--- config.mk ---
export PLATFORM = asap7
export DESIGN_NAME = tree_decoder_n_flat
export DESIGN_NICKNAME = d
export VERILOG_FILES = /design/src/rtl/tree_decoder_n_if.sv /design/src/rtl/tree_decoder_n.sv /design/src/flat_wrapper.sv
export SDC_FILE = /design/constraint.sdc
export NUM_CORES = 1
export LEC_CHECK = 0
export ABC_CLOCK_PERIOD_IN_PS = 150
export BUFFER_PORTS_ARGS = -buffer_cell BUFx2_ASAP7_75t_R
export CAP_MARGIN = 20
export CORE_ASPECT_RATIO = 1.1
export CORE_MARGIN = 1.5
export CORE_UTILIZATION = 54
export CORNER = BC
export CTS_CLUSTER_DIAMETER = 40
export DETAILED_ROUTE_END_ITERATION = 12
export PLACE_DENSITY_LB_ADDON = 0.25
export REMOVE_ABC_BUFFERS = 1
export SETUP_SLACK_MARGIN = 2.0
export SYNTH_ARGS = -nofsm -noshare
export SYNTH_HDL_FRONTEND = slang
export SYNTH_SLANG_ARGS = --single-unit
--- constraint.sdc ---
# times in ps, capacitances in fF
create_clock -name clk -period 150 [get_ports clk]
set_input_delay 15 -clock clk [delete_from_list [all_inputs] [get_ports clk]]
set_output_delay 15 -clock clk [all_outputs]
set_load 5 [all_outputs]
--- src/rtl/tree_decoder_n_if.sv ---
// tree_decoder_n_if: packet in, optional select token, one-hot routed packet out.
// Latency: none (wires only).
// Backpressure: valid/ready on every channel; the select channel exists only with TREE_DECODER_SEL_EN.
interface tree_decoder_n_if #(
    parameter int W     = 9,
    parameter int SEL_W = 1
);
    localparam int NUM_OUT = 2**SEL_W;

    logic               in_valid;
    logic               in_ready;
    logic [W-1:0]       in_data;
`ifdef TREE_DECODER_SEL_EN
    logic               sel_valid;
    logic               sel_ready;
    logic [SEL_W-1:0]   sel_data;
`endif
    logic [NUM_OUT-1:0] out_valid;
    logic [NUM_OUT-1:0] out_ready;
    logic [W-1:0]       out_data;

    // Upstream/downstream environment side.
    modport master (
        output in_valid, in_data, out_ready,
        input  in_ready, out_valid, out_data
`ifdef TREE_DECODER_SEL_EN
        , output sel_ready,
        input  sel_valid, sel_data
`endif
    );

    // Routing node side.
    modport slave (
        input  in_valid, in_data, out_ready,
        output in_ready, out_valid, out_data
`ifdef TREE_DECODER_SEL_EN
        , input sel_ready,
        output sel_valid, sel_data
`endif
    );
endinterface

--- src/rtl/tree_decoder_n.sv ---
// tree_decoder_n: tree NoC routing node; picks one of 2**SEL_W ports from the address digit (or leaf compare).
// Latency: accept->out_valid 2 cycles with TREE_DECODER_SEL_EN (select token in between), 1 cycle without.
// Backpressure: sel_ready/out_ready stall indefinitely, outputs held stable; in_ready overlaps the DATA handshake.
module tree_decoder_n #(
    parameter int              W         = 9,
    parameter int              ADDR_W    = 4,
    parameter int              SEL_W     = 1,
    parameter int              LEVEL     = 0,
    parameter int              LEAF      = 0,
    parameter logic [ADDR_W-1:0] NODE_ADDR = 4'b1000,
    parameter logic [ADDR_W-1:0] MASK      = 4'b1000
) (
    input  logic            clk,
    input  logic            reset,
    tree_decoder_n_if.slave bus
);

`ifdef TREE_DECODER_SEL_EN
    typedef enum logic [1:0] {EMPTY = 2'd0, SEL = 2'd1, DATA = 2'd2} state_t;
    // A freshly accepted packet first announces its port on the select channel.
    localparam state_t LOAD_ST = SEL;
`else
    typedef enum logic [1:0] {EMPTY = 2'd0, DATA = 2'd2} state_t;
    // Without the select channel a packet goes straight to delivery.
    localparam state_t LOAD_ST = DATA;
`endif

    state_t           state;
    state_t           state_nxt;
    logic [W-1:0]     pkt;
    logic [SEL_W-1:0] port;
    logic [SEL_W-1:0] port_nxt;
    logic             in_rdy;
    logic             accept;

    // Port is decided once, from the incoming packet, and held with it.
    generate
        if (LEAF != 0) begin : g_leaf
            assign port_nxt = ((bus.in_data[W-1 -: ADDR_W] & MASK) == NODE_ADDR)
                              ? {SEL_W{1'b0}} : {SEL_W{1'b1}};
        end else begin : g_digit
            assign port_nxt = bus.in_data[W-1-LEVEL*SEL_W -: SEL_W];
        end
    endgenerate

    // Ready when empty, or when the held packet leaves this very cycle.
    always_comb begin
        in_rdy = (state == EMPTY) || ((state == DATA) && bus.out_ready[port]);
        accept = bus.in_valid && in_rdy;
    end

    // State register.
    always_ff @(posedge clk) begin
        if (reset) begin
            state <= EMPTY;
        end else begin
            state <= state_nxt;
        end
    end

    // Holding registers load only on accept, so they stay stable while stalled.
    always_ff @(posedge clk) begin
        if (reset) begin
            pkt  <= '0;
            port <= '0;
        end else if (accept) begin
            pkt  <= bus.in_data;
            port <= port_nxt;
        end
    end

    // Next-state: an accept during DATA takes priority over going empty.
    always_comb begin
        state_nxt = state;
        case (state)
            EMPTY: begin
                if (accept) state_nxt = LOAD_ST;
            end
`ifdef TREE_DECODER_SEL_EN
            SEL: begin
                if (bus.sel_ready) state_nxt = DATA;
            end
`endif
            DATA: begin
                if (accept) begin
                    state_nxt = LOAD_ST;
                end else if (bus.out_ready[port]) begin
                    state_nxt = EMPTY;
                end
            end
            default: state_nxt = EMPTY;
        endcase
    end

    // Outputs decoded from registered state; only in_ready sees out_ready combinationally.
    always_comb begin
        bus.in_ready  = in_rdy;
        bus.out_valid = '0;
        if (state == DATA) begin
            bus.out_valid[port] = 1'b1;
        end
        bus.out_data  = pkt;
`ifdef TREE_DECODER_SEL_EN
        bus.sel_valid = (state == SEL);
        bus.sel_data  = port;
`endif
    end

endmodule

--- src/flat_wrapper.sv ---
// flat-port wrapper written by rule: the top's interface ports become plain ports
module tree_decoder_n_flat 
#(
    parameter int              W         = 9,
    parameter int              ADDR_W    = 4,
    parameter int              SEL_W     = 1,
    parameter int              LEVEL     = 0,
    parameter int              LEAF      = 0,
    parameter logic [ADDR_W-1:0] NODE_ADDR = 4'b1000,
    parameter logic [ADDR_W-1:0] MASK      = 4'b1000
)
  (clk, reset, bus_in_valid, bus_in_data, bus_out_ready, bus_in_ready, bus_out_valid, bus_out_data);
  tree_decoder_n_if #(.W(W), .SEL_W(SEL_W)) bus_i ();
  input  logic clk;
  input  logic reset;
  input wire logic [$bits(bus_i.in_valid)-1:0] bus_in_valid;
  input wire logic [$bits(bus_i.in_data)-1:0] bus_in_data;
  input wire logic [$bits(bus_i.out_ready)-1:0] bus_out_ready;
  output wire logic [$bits(bus_i.in_ready)-1:0] bus_in_ready;
  output wire logic [$bits(bus_i.out_valid)-1:0] bus_out_valid;
  output wire logic [$bits(bus_i.out_data)-1:0] bus_out_data;
  assign bus_i.in_valid = bus_in_valid;
  assign bus_i.in_data = bus_in_data;
  assign bus_i.out_ready = bus_out_ready;
  assign bus_in_ready = bus_i.in_ready;
  assign bus_out_valid = bus_i.out_valid;
  assign bus_out_data = bus_i.out_data;
  tree_decoder_n #(.W(W), .ADDR_W(ADDR_W), .SEL_W(SEL_W), .LEVEL(LEVEL), .LEAF(LEAF), .NODE_ADDR(NODE_ADDR), .MASK(MASK)) u_core (.clk(clk), .reset(reset), .bus(bus_i));
endmodule
== Yosys cells after proc, flatten, opt, wreduce, memory -nomap -nowiden ==
Cells that the tools add are included.
Storage, ports and cells
  register bits: 12
  latch bits: 0
  RAM bits: 0
  memory bits (read-only): 0
  memories kept: 0
Operators by class
  add/sub/neg operators: 0
  multipliers: 0
  div/mod/pow operators: 0
  order comparisons: 2
  equality and inequality tests: 3
  shift operators: 0
  multiplexer cells: 9
  bitwise logic cells: 0
  reduce and logical (&&, ||, !) cells: 6
Operators by type and width (number)
  $mux W2: 4
  $pmux W2 S2: 1
  $logic_and A1 B1 Y1: 3
  $mux W1: 3
  $ne A3 B1 Y1 const B: 1
  $eq A2 B2 Y1 const B: 1
  $logic_not A2 Y1: 1
  $lt A1 B2 Y1 const B: 1
  $ne A2 B1 Y1 const B: 1
  $reduce_and A2 Y1: 1
  $demux W1 S1: 1
  $ge A1 B1 Y1 const B: 1
  $logic_or A1 B1 Y1: 1

== Logic depth before layout (Yosys ltp) ==
Gate-level depths: netlist (run 1).
  word-level depth: 7
  depth in mapped cells: 5
  mapped depth without buffers: 3

== Worst setup path after synthesis (run 1) ==
OpenSTA, ideal clock, no wires.
  path type: register to register
  start point: register u_core.state[1]
  end point: register u_core.pkt[2] (netlist: u_core.bus.out_data[2])
  data arrival time: 123.4 ps
  slack: 11.4 ps
  stages on the path, launching flop included: 6
  path buffers: 2
  period minus slack after synthesis: 138.6 ps
  path through: DFFHQNx1 BUFx6f BUFx3 AND2x2 AO31x2 AO211x2
Between the ends
  word-level cells in the longest chain between the ends: 4
  elaborated cells between the ends (all ways): 5
  classes of those cells: eq/ne: 1; reduce/logical: 4
Ends and longest elaborated chain
  start: declaration: line tree_decoder_n.sv:28  | state_t state;
  start signal: assignment: line tree_decoder_n.sv:57  | state <= state_nxt;
  $eq A2 B2 Y1: line tree_decoder_n.sv:48  | in_rdy = (state == EMPTY) || ((state == DATA) && bus.out_ready[port]);
  $logic_and A1 B1 Y1: line tree_decoder_n.sv:48
  $logic_or A1 B1 Y1 *: line tree_decoder_n.sv:48
  $logic_and A1 B1 Y1 *: line tree_decoder_n.sv:49  | accept = bus.in_valid && in_rdy;
  end signal: assignment: line tree_decoder_n.sv:67  | pkt <= bus.in_data;
  end: declaration: line tree_decoder_n.sv:30  | logic [W-1:0] pkt;
Mark *: on every way between the ends. The rest lies on a longest branch, timed or not.
A chain may end at the register's enable or synchronous reset.

==> summary.md, run 1 <==
| Metric | Value |
|---|---|
| Status | complete, but fails checks |
| Initial Utilization | 57.9% |
| Port bufs | 25 |
| Synthesized flop and latch total | 10 |
| Hold Crit Start | bus_in_data[8] |
| Startpoint Class | flip-flop |
| Die W | 7.96 um |
| Failing checks | setup timing |
| Placed cell count | 160 |
| Pwr dens | roughly 19000 nW/um2 |
| GRT Overall Usage | 5.14% |
| Req. time, crit path | around 140 ps |
| WL/cell | roughly 1.6 um |
| Post-place instance area | 17.1 um2 |
| Die ar. | 67.2 um2 |
| Crit path launch | u_core.bus.out_data[8]$_SDFFE_PP0P_ |
| Crit-path max FO | 4 |
| Min-Delay Path Class | in -> reg |
| Largest net degree at the start of global routing | 19 |
| # nets final | ~150 |
| Avg Vias per Cell | 5.96 |
| P_int | between 200 and 250 uW |
| RSZ-0062 raised after global routing | true |
| Skew final | around 1.2 ps |
| Clock period minus worst slack | 152 ps |
| Final setup fails | 1 |
| Root Buffer | BUFx2 |
| P_sw | 129 uW |
| Worst-margin pin slew | 62.8 ps |
| Sequential area share after synthesis | 20.0% |
| Clock slew at reported path FFs | 16 ps |
| Cell row count | 19 |
| Critical Path End Type | primary output |
| Routability cong. | ~0.50 |
| Worst VDD drop | around 8.9 mV |
| Fmax | around 6600 MHz |
| Clock Latency Late Sink | 30 ps |
| IO Count | 26 |
| Final worst slack | -2.15 ps |
| Final Cell Area | between 15 and 20 um2 |
| Fillers | ~140 |
| Slew HR | approximately 80% |
| Max_cap viols | 0 |
| Wl on M2 | ~100 um |
| Hold Vio Cnt, Final | 0 |
| Clock share of power | 23.7% |
| First-pass GRT wire length | between 400 and 500 um |
| Layout area overhead | 25.0% |
| Cell Count, Final, Fillers Out | 170 |
| Sw frac | 36.7% |
| CTS H-tree lvls | 1 |
| Share of post-route cells with drive strength above 1 | a little under two thirds |
| Gate power share | 40.0% |
| Post-DP HPWL | 203 um |
| Reg-to-reg startpoint | u_core.state[1]$_SDFFE_PP0P_ |
| Average cell area after synthesis | 0.146 um2 |
| CP Class | reg -> out |
| Core area | 25.2 um2 |
| Yosys Warn Count | 1 |
| Final period util | 101% |
| CTS sink cnt | 10 |
| Initial drt markers | 15 |
| Syn Inst Count | 100 |
| Antenna diodes | 0 |
| Mapped cell area | 14.6 um2 |
| Die H | 8.45 um |
| Number of library cell types mapped by synthesis | 19 |
| Post-Route WL | around 270 um |
| Overflow after GRT | 0 |
| Wire length on M3 | 128 um |
| Vias in the first global route | roughly 950 |
| Vias post-DR | 1014 |
| DRC Markers | 0 |
| Slew Viols, Final | 0 |
| Clock Path Buffers | 2 |
| Post-route ant nets | 0 |
| Seq pwr share | a little over a third |
| Iteration count of the initial detailed-routing pass | 2 |
| Wire length on M4 | 29 um |
| Pleak | 0.00998 uW |
| Worst Path Arrival | 137 ps |
| CTS tree | done |
| Cts bufs inserted | 3 |
| Smallest hold slack | 9.39 ps |
## placed cells by master, fill, tap and decap left out
cell type  netlist  layout
BUFx2            3      25
BUFx4f           2       3
OA211x2          9       9
AND2x2           9       9
INVx1           13      11
DFFHQNx1        10      10
INVx2            1       3
AO211x2          8       8
BUFx6f           1       7
NAND2x1          2       2
NOR3x2           1       1
OA21x2           4       4
NOR3x1          15      15
AND3x1           8       8
AO31x2           8       8
OAI21x1          1       1
BUFx3            2       7
NOR2x1           1       1
## power groups by stage
stage,logic [uW],clock network [uW],registers (uW)
4_1_cts,137,83.2,128
6_report,141,83.5,128
5_1_grt,146,86.5,128
3_3_place_gp,127,0,131
3_5_place_dp,128,0,132
2_1_floorplan,74.9,0,137
## path summary, 6_finish.rpt
kind | endpoint | slack (ps) | depth (start not counted)
worst min register to register | u_core.bus.out_data[7]$_SDFFE_PP0P_ | 63 | 3
worst max-delay path | bus_in_ready | -2 | 4
worst min-delay path | u_core.bus.out_data[8]$_SDFFE_PP0P_ | 9 | 4
worst max register to register | u_core.bus.out_data[7]$_SDFFE_PP0P_ | 10 | 5
## synth_stat cells
library cell  instances  area [um2]
AO211x2               8        1.87
AND3x1                8       0.700
NOR3x2                1       0.292
AND2x2                9       0.787
BUFx12f               2       0.525
OA211x2               9        1.05
BUFx2                 3       0.219
INVx1                13       0.569
BUFx4f                2       0.233
NOR3x1               15        2.41
DFFHQNx1             10        2.92
OAI21x1               1       0.117
NAND2x1               2       0.175
OA21x2                4       0.408
NOR2x1                1      0.0875
BUFx3                 2       0.175
BUFx6f                1       0.146
INVx2                 1      0.0583
AO31x2                8        1.87
## metrics by stage
step                setup TNS [ps]  power (uW)  setup WS (ps)  utilization, %
finish                       -2.15         352          -2.15            72.4
global route                 -4.77         360          -4.77            72.4
CTS                          -4.62         348          -4.62            71.3
detailed placement               0         259           5.27            67.7
global placement                 0         258           7.12            67.7
floorplan                     -140         211          -20.6               -
## worst max-delay path: stages, from the launching register on
cell and delay (ps):
DFFHQNx1 43, BUFx6f 17, OA211x2 25, INVx2 7
BUFx6f 13
## registers in the layout, indices dropped and copies added, names as in the netlist
signal,count
u_core.bus.out_data,9
u_core.state,1
## area by class of cell
class                   instances  area [um2]  area share, %
clock buffers                   4       0.335           1.84
multi-input cells              66        9.75           53.5
repair buffers                 38        3.47           19.0
flip-flops and latches         10        2.92           16.0
well taps                      38        1.11           6.08
inverters                      14       0.656           3.60
## what timing repair did
action,in CTS,in global routing
setup buffers,5,1
hold buffers,0,0
endpoints found under the setup margin,2,10
pin swaps,4,1
gates resized for setup,5,5
## layer usage
layer	up-vias	part of all wire [%]	track usage, %
M1	417	-	-
M3	54	47	9.78
M2	531	37	10.4
M4	12	11	2.69
M7	-	0	0
M5	0	5.1	2.35
M6	0	0	0
## kinds of logic (layout without fill, tap and decap cells)
group / Yosys count / count (layout) / share of synthesized area [%]
and+or+nand+nor: 36 / 36 / 30.5
AOI/OAI and AO/OA: 30 / 30 / 36.4
buffers and inverters: 24 / 56 / 13.2
DFF: 10 / 10 / 20.0
(Power assumes the default switching activity.)
==> run 2: changes to the inputs <==
Settings changed: SETUP_SLACK_MARGIN 2.0 to default.
==> run 2 against run 1 <==
The run still ends with setup timing unresolved. Combinational power about the same. Clock power about the same. Sequential power about the same. Clock skew down 0.073 ps. Critical path type unchanged. Maximum frequency up 0.33%. Flip-flop and latch count unchanged. Cell area down 0.16%.
==> summary.md, run 2 (same netlist as run 1, synthesis figures left out) <==
| Metric | Value |
|---|---|
| Crit-path max FO | 4 (unchanged) |
| RSZ-0062 raised after global routing | true |
| Slew Viols, Final | 0 (unchanged) |
| CTS sink cnt | 10 (unchanged) |
| Post-route ant nets | 0 (unchanged) |
| Most frequent cells in the layout | 25 x BUFx2, 15 x NOR3x1, 11 x INVx1, 10 x DFFHQNx1 |
| Skew final | 1.15 ps (-0.0727 ps) |
| Clock Path Buffers | 2 (unchanged) |
| Slew HR | 80.1% (-0.27 points) |
| Post-Route WL | 272 um (unchanged) |
| CTS H-tree lvls | 1 (unchanged) |
| Pleak | 0.00994 uW (-0.35%) |
| Largest net degree at the start of global routing | 19 (unchanged) |
| Finished Core Util | 72.2% (-0.12 points) |
| Cell row count | 19 (unchanged) |
| Fmax | 6590 MHz (+0.33%) |
| Core area | 25.2 um2 (unchanged) |
| Port bufs | 25 (unchanged) |
| WP buf/inv | 3 (unchanged) |
| Max_cap viols | 0 (unchanged) |
| Vias in the first global route | 948 (unchanged) |
| First-pass GRT wire length | 439 um (+0.23%) |
| Final setup fails | 1 (unchanged) |
| Die W | 7.96 um (unchanged) |
| Max FFs per register | 9 (unchanged) |
| Status | complete, but fails checks |
| Clock Latency Late Sink | 30 ps (about the same) |
| Startpoint Class | flip-flop |
| Clock period minus worst slack | 152 ps (-0.497 ps) |
| Final period util | 101% (-0.33 points) |
| Req. time, crit path | 135 ps (about the same) |
| CP dominant cell by count | BUFx6f |
| # nets final | 147 (unchanged) |
| Hold Vio Cnt, Final | 0 (unchanged) |
| WL/cell | 1.60 um (unchanged) |
| Worst-margin pin slew | 63.7 ps (+0.871 ps) |
| Min-Delay Path Class | in -> reg |
| Post-place instance area | 17.1 um2 (unchanged) |
| Pre-CTS WS | 5.27 ps (unchanged) |
| Clock slew at reported path FFs | 16 ps (about the same) |
| Initial Utilization | 57.9% (unchanged) |
| Die ar. | 67.2 um2 (unchanged) |
| Critical Path End Type | primary output |
| Initial drt markers | 15 (unchanged) |
| Post-DP HPWL | 203 um (unchanged) |
| Final worst slack | -1.66 ps (+0.497 ps) |
| Pwr dens | 19300 nW/um2 (about the same) |
| Root Buffer | BUFx2 |
| CP delay by family, top | flip-flops |
| Die H | 8.45 um (unchanged) |
| Final Cell Area | 18.2 um2 (-0.16%) |
| CTS tree | done |
| Vias post-DR | 1013 (-0.099%) |
| CP Cell Sequence | BUFx6f > OA211x2 > INVx2 > BUFx6f |
| Share of post-route cells with drive strength above 1 | 63.6% (unchanged) |
| Slowest CP cell | DFFHQNx1 |
| Cts bufs inserted | 3 (unchanged) |
| Worst Path Arrival | 137 ps (about the same) |
| Most common cell after layout, fill and taps aside | BUFx2 |
| Routability cong. | 0.499 (unchanged) |
| GRT Overall Usage | 5.16% (+0.011 points) |
| Layout area overhead | 24.8% |
| Avg Vias per Cell | 5.96 (about the same) |
| DRC Markers | 0 (unchanged) |
| Iteration count of the initial detailed-routing pass | 2 (unchanged) |
| CP max stage delay | 43 ps (about the same) |
| # hold bufs at CTS | 0 (unchanged) |
| CP Class | reg -> out |
| Overflow after GRT | 0 (unchanged) |
| Worst VDD drop | 8.85 mV (about the same) |
| Failing checks | setup timing |
| Antenna diodes | 0 (unchanged) |
| IO Count | 26 (unchanged) |
==> run 2: changes by cell type in the layout (fill, tap and decap cells not counted) <==
cell,before,now
BUFx3,7,8
BUFx4f,3,2
==> run 2: cell type report <==
cell class	instances	area, um2
clock buffers	4	0.335
fillers	136	7.00
inverters	14	0.656
multi-input cells	66	9.75
flip-flops and latches	10	2.92
well taps	38	1.11
repair buffers	38	3.44
==> run 2: repair_timing <==
item	CTS	global route
pin swaps	3	2
setup endpoints to repair	1	11
resized for setup	4	5
setup buffers	5	1
==> run 2: worst reg2reg max path: stages (launching register included) <==
cell and delay, ps:
DFFHQNx1 43, BUFx6f 17, BUFx3 18, OAI21x1 14, BUFx6f 19, AO211x2 23
==> run 2: final timing paths <==
| kind | end | start | depth (start not counted) | slack (ps) |
|---|---|---|---|---|
| worst max-delay path | bus_in_ready | u_core.bus.out_data[8]$_SDFFE_PP0P_ | 4 | -2 |
| worst min-delay path | u_core.bus.out_data[8]$_SDFFE_PP0P_ | bus_in_data[8] | 4 | 10 |
| worst max register to register | u_core.bus.out_data[4]$_SDFFE_PP0P_ | u_core.bus.out_data[8]$_SDFFE_PP0P_ | 5 | 10 |
| worst min register to register | u_core.bus.out_data[7]$_SDFFE_PP0P_ | u_core.bus.out_data[7]$_SDFFE_PP0P_ | 3 | 63 |
==> run 2: through the flow <==
stage	total power [uW]	hold WS [ps]	TNS (ps)	cells
after floorplan	211	20.7	-140	90
after global placement	258	42.7	0	160
after detailed placement	259	43.0	0	160
after CTS	347	9.25	-4.97	169
after global routing	360	8.87	-7.31	170
final	351	9.50	-1.66	170
==> run 2: metal layers <==
metal	routed length [um]	global-route usage [%]	share of wire [%]
M5	15	2.35	5.5
M3	127	9.78	47
M4	29	2.69	11
M6	0	0	0
M2	100	10.5	37
M7	0	0	0
==> run 2: power by group <==
group          switching [uW]  internal (uW)  total, uW
Sequential               13.9            114        128
Clock                    40.5           42.9       83.3
Combinational            74.6           65.7        140
Total                     129            222        351
==> run 3: changes to the inputs <==
Settings changed: CORE_UTILIZATION 54 to 45, GPL_TIMING_DRIVEN from default to 0.
==> run 3 against run 2 <==
The run still ends with setup timing unresolved. Sequential share of layout area rose by 0.14 points. First-iteration DRC count decreased by 40%. Hold slack improved by 2.0 ps. Die area rose by 12%. Combinational power grew 3%. Total power decreased by 4.6%. Critical path depth did not move. Core utilization shrank 12 points. Setup slack got worse by 7.1 ps. Flip-flop and latch count unchanged. Largest cell class unchanged. Highest routed layer unchanged.
==> summary.md, run 3 (same netlist as run 1, synthesis figures left out) <==
| Metric | Value |
|---|---|
| Fmax | 6300 MHz (-4.5%) |
| Die ar. | 75.6 um2 (+12%) |
| IO Count | 26 (unchanged) |
| Pwr dens | 18300 nW/um2 (-5.2%) |
| Most common cell after layout, fill and taps aside | BUFx2 |
| Critical Path End Type | primary output |
| CTS H-tree lvls | 1 (unchanged) |
| Cell row count | 21 (+2) |
| Clock share of power | 18.6% (-5.1 points) |
| Skew final | 1.42 ps (+0.273 ps) |
| Iteration count of the initial detailed-routing pass | 2 (unchanged) |
| Clock Path Buffers | 2 (unchanged) |
| P_int | 210 uW (-5.6%) |
| Most frequent cells in the layout | 24 x BUFx2, 15 x NOR3x1, 11 x INVx1 |
| Worst Path Arrival | 144 ps (+7 ps) |
| Status | complete, but fails checks |
| WP buf/inv | 3 (unchanged) |
| CP delay by family, top | flip-flops |
| Post-DP HPWL | 188 um (-7.6%) |
| Share of post-route cells with drive strength above 1 | 65.6% (+2.0 points) |
| Hold Vio Cnt, Final | 0 (unchanged) |
| P_sw | 125 uW (-2.8%) |
| Clock period minus worst slack | 159 ps (+7.12 ps) |
| Req. time, crit path | 135 ps (about the same) |
| Placed cell count | 157 (-1.9%) |
| Failing checks | setup timing |
| Die W | 8.43 um (+5.9%) |
| Fillers | 169 (+24%) |
| Overflow after GRT | 0 (unchanged) |
| Final period util | 106% (+4.7 points) |
| CTS tree | done |
| Slew HR | 66.7% (-13 points) |
| Cts bufs inserted | 3 (unchanged) |
| Tot Pwr | 335 uW (-4.6%) |
| Initial Utilization | 47.7% (-10 points) |
| Core area | 30.6 um2 (+21%) |
| Slowest CP cell | DFFHQNx2 |
| First-pass GRT wire length | 469 um (+6.8%) |
| Startpoint Class | flip-flop |
| Root Buffer | BUFx2 |
| Crit-path max FO | 3 (-1) |
| Gate power share | 42.9% (+3.0 points) |
| DRC Markers | 0 (unchanged) |
| Smallest hold slack | 11.5 ps (+2.00 ps) |
| Avg Vias per Cell | 5.70 (-4.4%) |
| # nets final | 147 (unchanged) |
| CTS sink cnt | 10 (unchanged) |
| Slew Viols, Final | 0 (unchanged) |
| Die H | 8.97 um (+6.2%) |
| Initial drt markers | 9 (-6) |
| Post-route ant nets | 0 (unchanged) |
| GRT Overall Usage | 4.85% (-0.31 points) |
| Largest net degree at the start of global routing | 28 (+9) |
| CP Cell Sequence | BUFx6f > OA211x2 > INVx2 > BUFx6f |
| Routability cong. | 0.457 (-8.4%) |
| Vias in the first global route | 1026 (+8.2%) |
| Max FFs per register | 9 (unchanged) |
| Area of the multi-input gates | 9.81 um2 (+0.60%) |
| Worst VDD drop | 8.35 mV (-5.6%) |
| Cell Count, Final, Fillers Out | 173 (+1.8%) |
| Post-Route WL | 283 um (+4.0%) |
| Min-Delay Path Class | in -> reg |
| Storage cell area | 2.96 um2 (+1.5%) |
| Max_cap viols | 0 (unchanged) |
| Worst-margin pin slew | 106 ps (+42.8 ps) |
| Clock slew at reported path FFs | 15 ps (about the same) |
| Port bufs | 25 (unchanged) |
| Seq pwr share | 38.6% (+2.2 points) |
| CP max stage delay | 49 ps (+6 ps) |
| Clock Latency Late Sink | 29 ps (about the same) |
| CP Class | reg -> out |
| Sw frac | 37.4% (+0.67 points) |
| Layout area overhead | 25.6% |
| RSZ-0062 raised after global routing | true |
| Vias post-DR | 986 (-2.7%) |
| CP dominant cell by count | BUFx6f |
| Final worst slack | -8.78 ps (-7.12 ps) |
| Finished Core Util | 59.9% (-12 points) |
| Pleak | 0.0102 uW (+2.4%) |
| WL/cell | 1.64 um (+2.2%) |
| Antenna diodes | 0 (unchanged) |
| Final setup fails | 3 (+2) |
run 3: cell count changes in the layout (fill, tap and decap cells not counted), sizes merged:
cell,previous run,this run
BUF,42,41
run 3: power by group through the flow:
| stage | Clock, uW | Combinational [uW] | Sequential [uW] |
|---|---|---|---|
| detailed placement | 0 | 112 | 139 |
| global route | 65.9 | 149 | 130 |
| floorplan | 0 | 74.9 | 137 |
| finish | 62.2 | 144 | 129 |
| CTS | 61.9 | 138 | 129 |
| global placement | 0 | 111 | 139 |
run 3: metrics by stage:
step | area (um2) | TNS [ps] | setup WS (ps)
floorplan | 13.3 | -140 | -20.6
global placement | 16.3 | -363 | -40.0
detailed placement | 16.3 | -361 | -41.7
CTS | 17.8 | -16.7 | -9.49
global route | 18.3 | -31.5 | -12.2
finish | 18.3 | -20.6 | -8.78
run 3: worst paths after layout:
| check | end | from | depth (start not counted) | slack (ps) |
|---|---|---|---|---|
| max | bus_in_ready | u_core.bus.out_data[8]$_SDFFE_PP0P_ | 4 | -9 |
| min | u_core.bus.out_data[1]$_SDFFE_PP0P_ | bus_in_data[1] | 3 | 11 |
| max reg2reg | u_core.bus.out_data[3]$_SDFFE_PP0P_ | u_core.bus.out_data[8]$_SDFFE_PP0P_ | 5 | 2 |
| min reg2reg | u_core.bus.out_data[6]$_SDFFE_PP0P_ | u_core.bus.out_data[6]$_SDFFE_PP0P_ | 3 | 62 |
run 3: cell type report:
type / count / share of cell area [%]
clock buffers: 3 / 1.19
flip-flops and latches: 10 / 16.1
multi-input cells: 66 / 53.5
well taps: 42 / 6.68
inverters: 14 / 3.58
repair buffers: 38 / 18.9
run 3: per-layer routing:
metal  up-vias  GRT usage (%)  wire length, um  part of all wire [%]
M7           -              0                0                     0
M6           0              0                0                     0
M1         417              -                -                     -
M3          44           10.1              142                    50
M2         505           9.72              109                    39
M4          20           1.17               14                   4.9
M5           0           2.57               17                   6.0
run 3: worst register-to-register path, stage by stage, from the launching register on:
cell      delay, ps
DFFHQNx2         49
BUFx6f           18
BUFx3            18
OAI21x1          15
BUFx3            19
AO211x2          21
run 3: repair_timing:
| item | 4_1_cts | 5_1_grt |
|---|---|---|
| hold buffers | 0 | 0 |
| pin swaps | 2 | 0 |
| setup endpoints to repair | 14 | 9 |
| setup buffers | 9 | 4 |
| gates resized for setup | 14 | 6 |
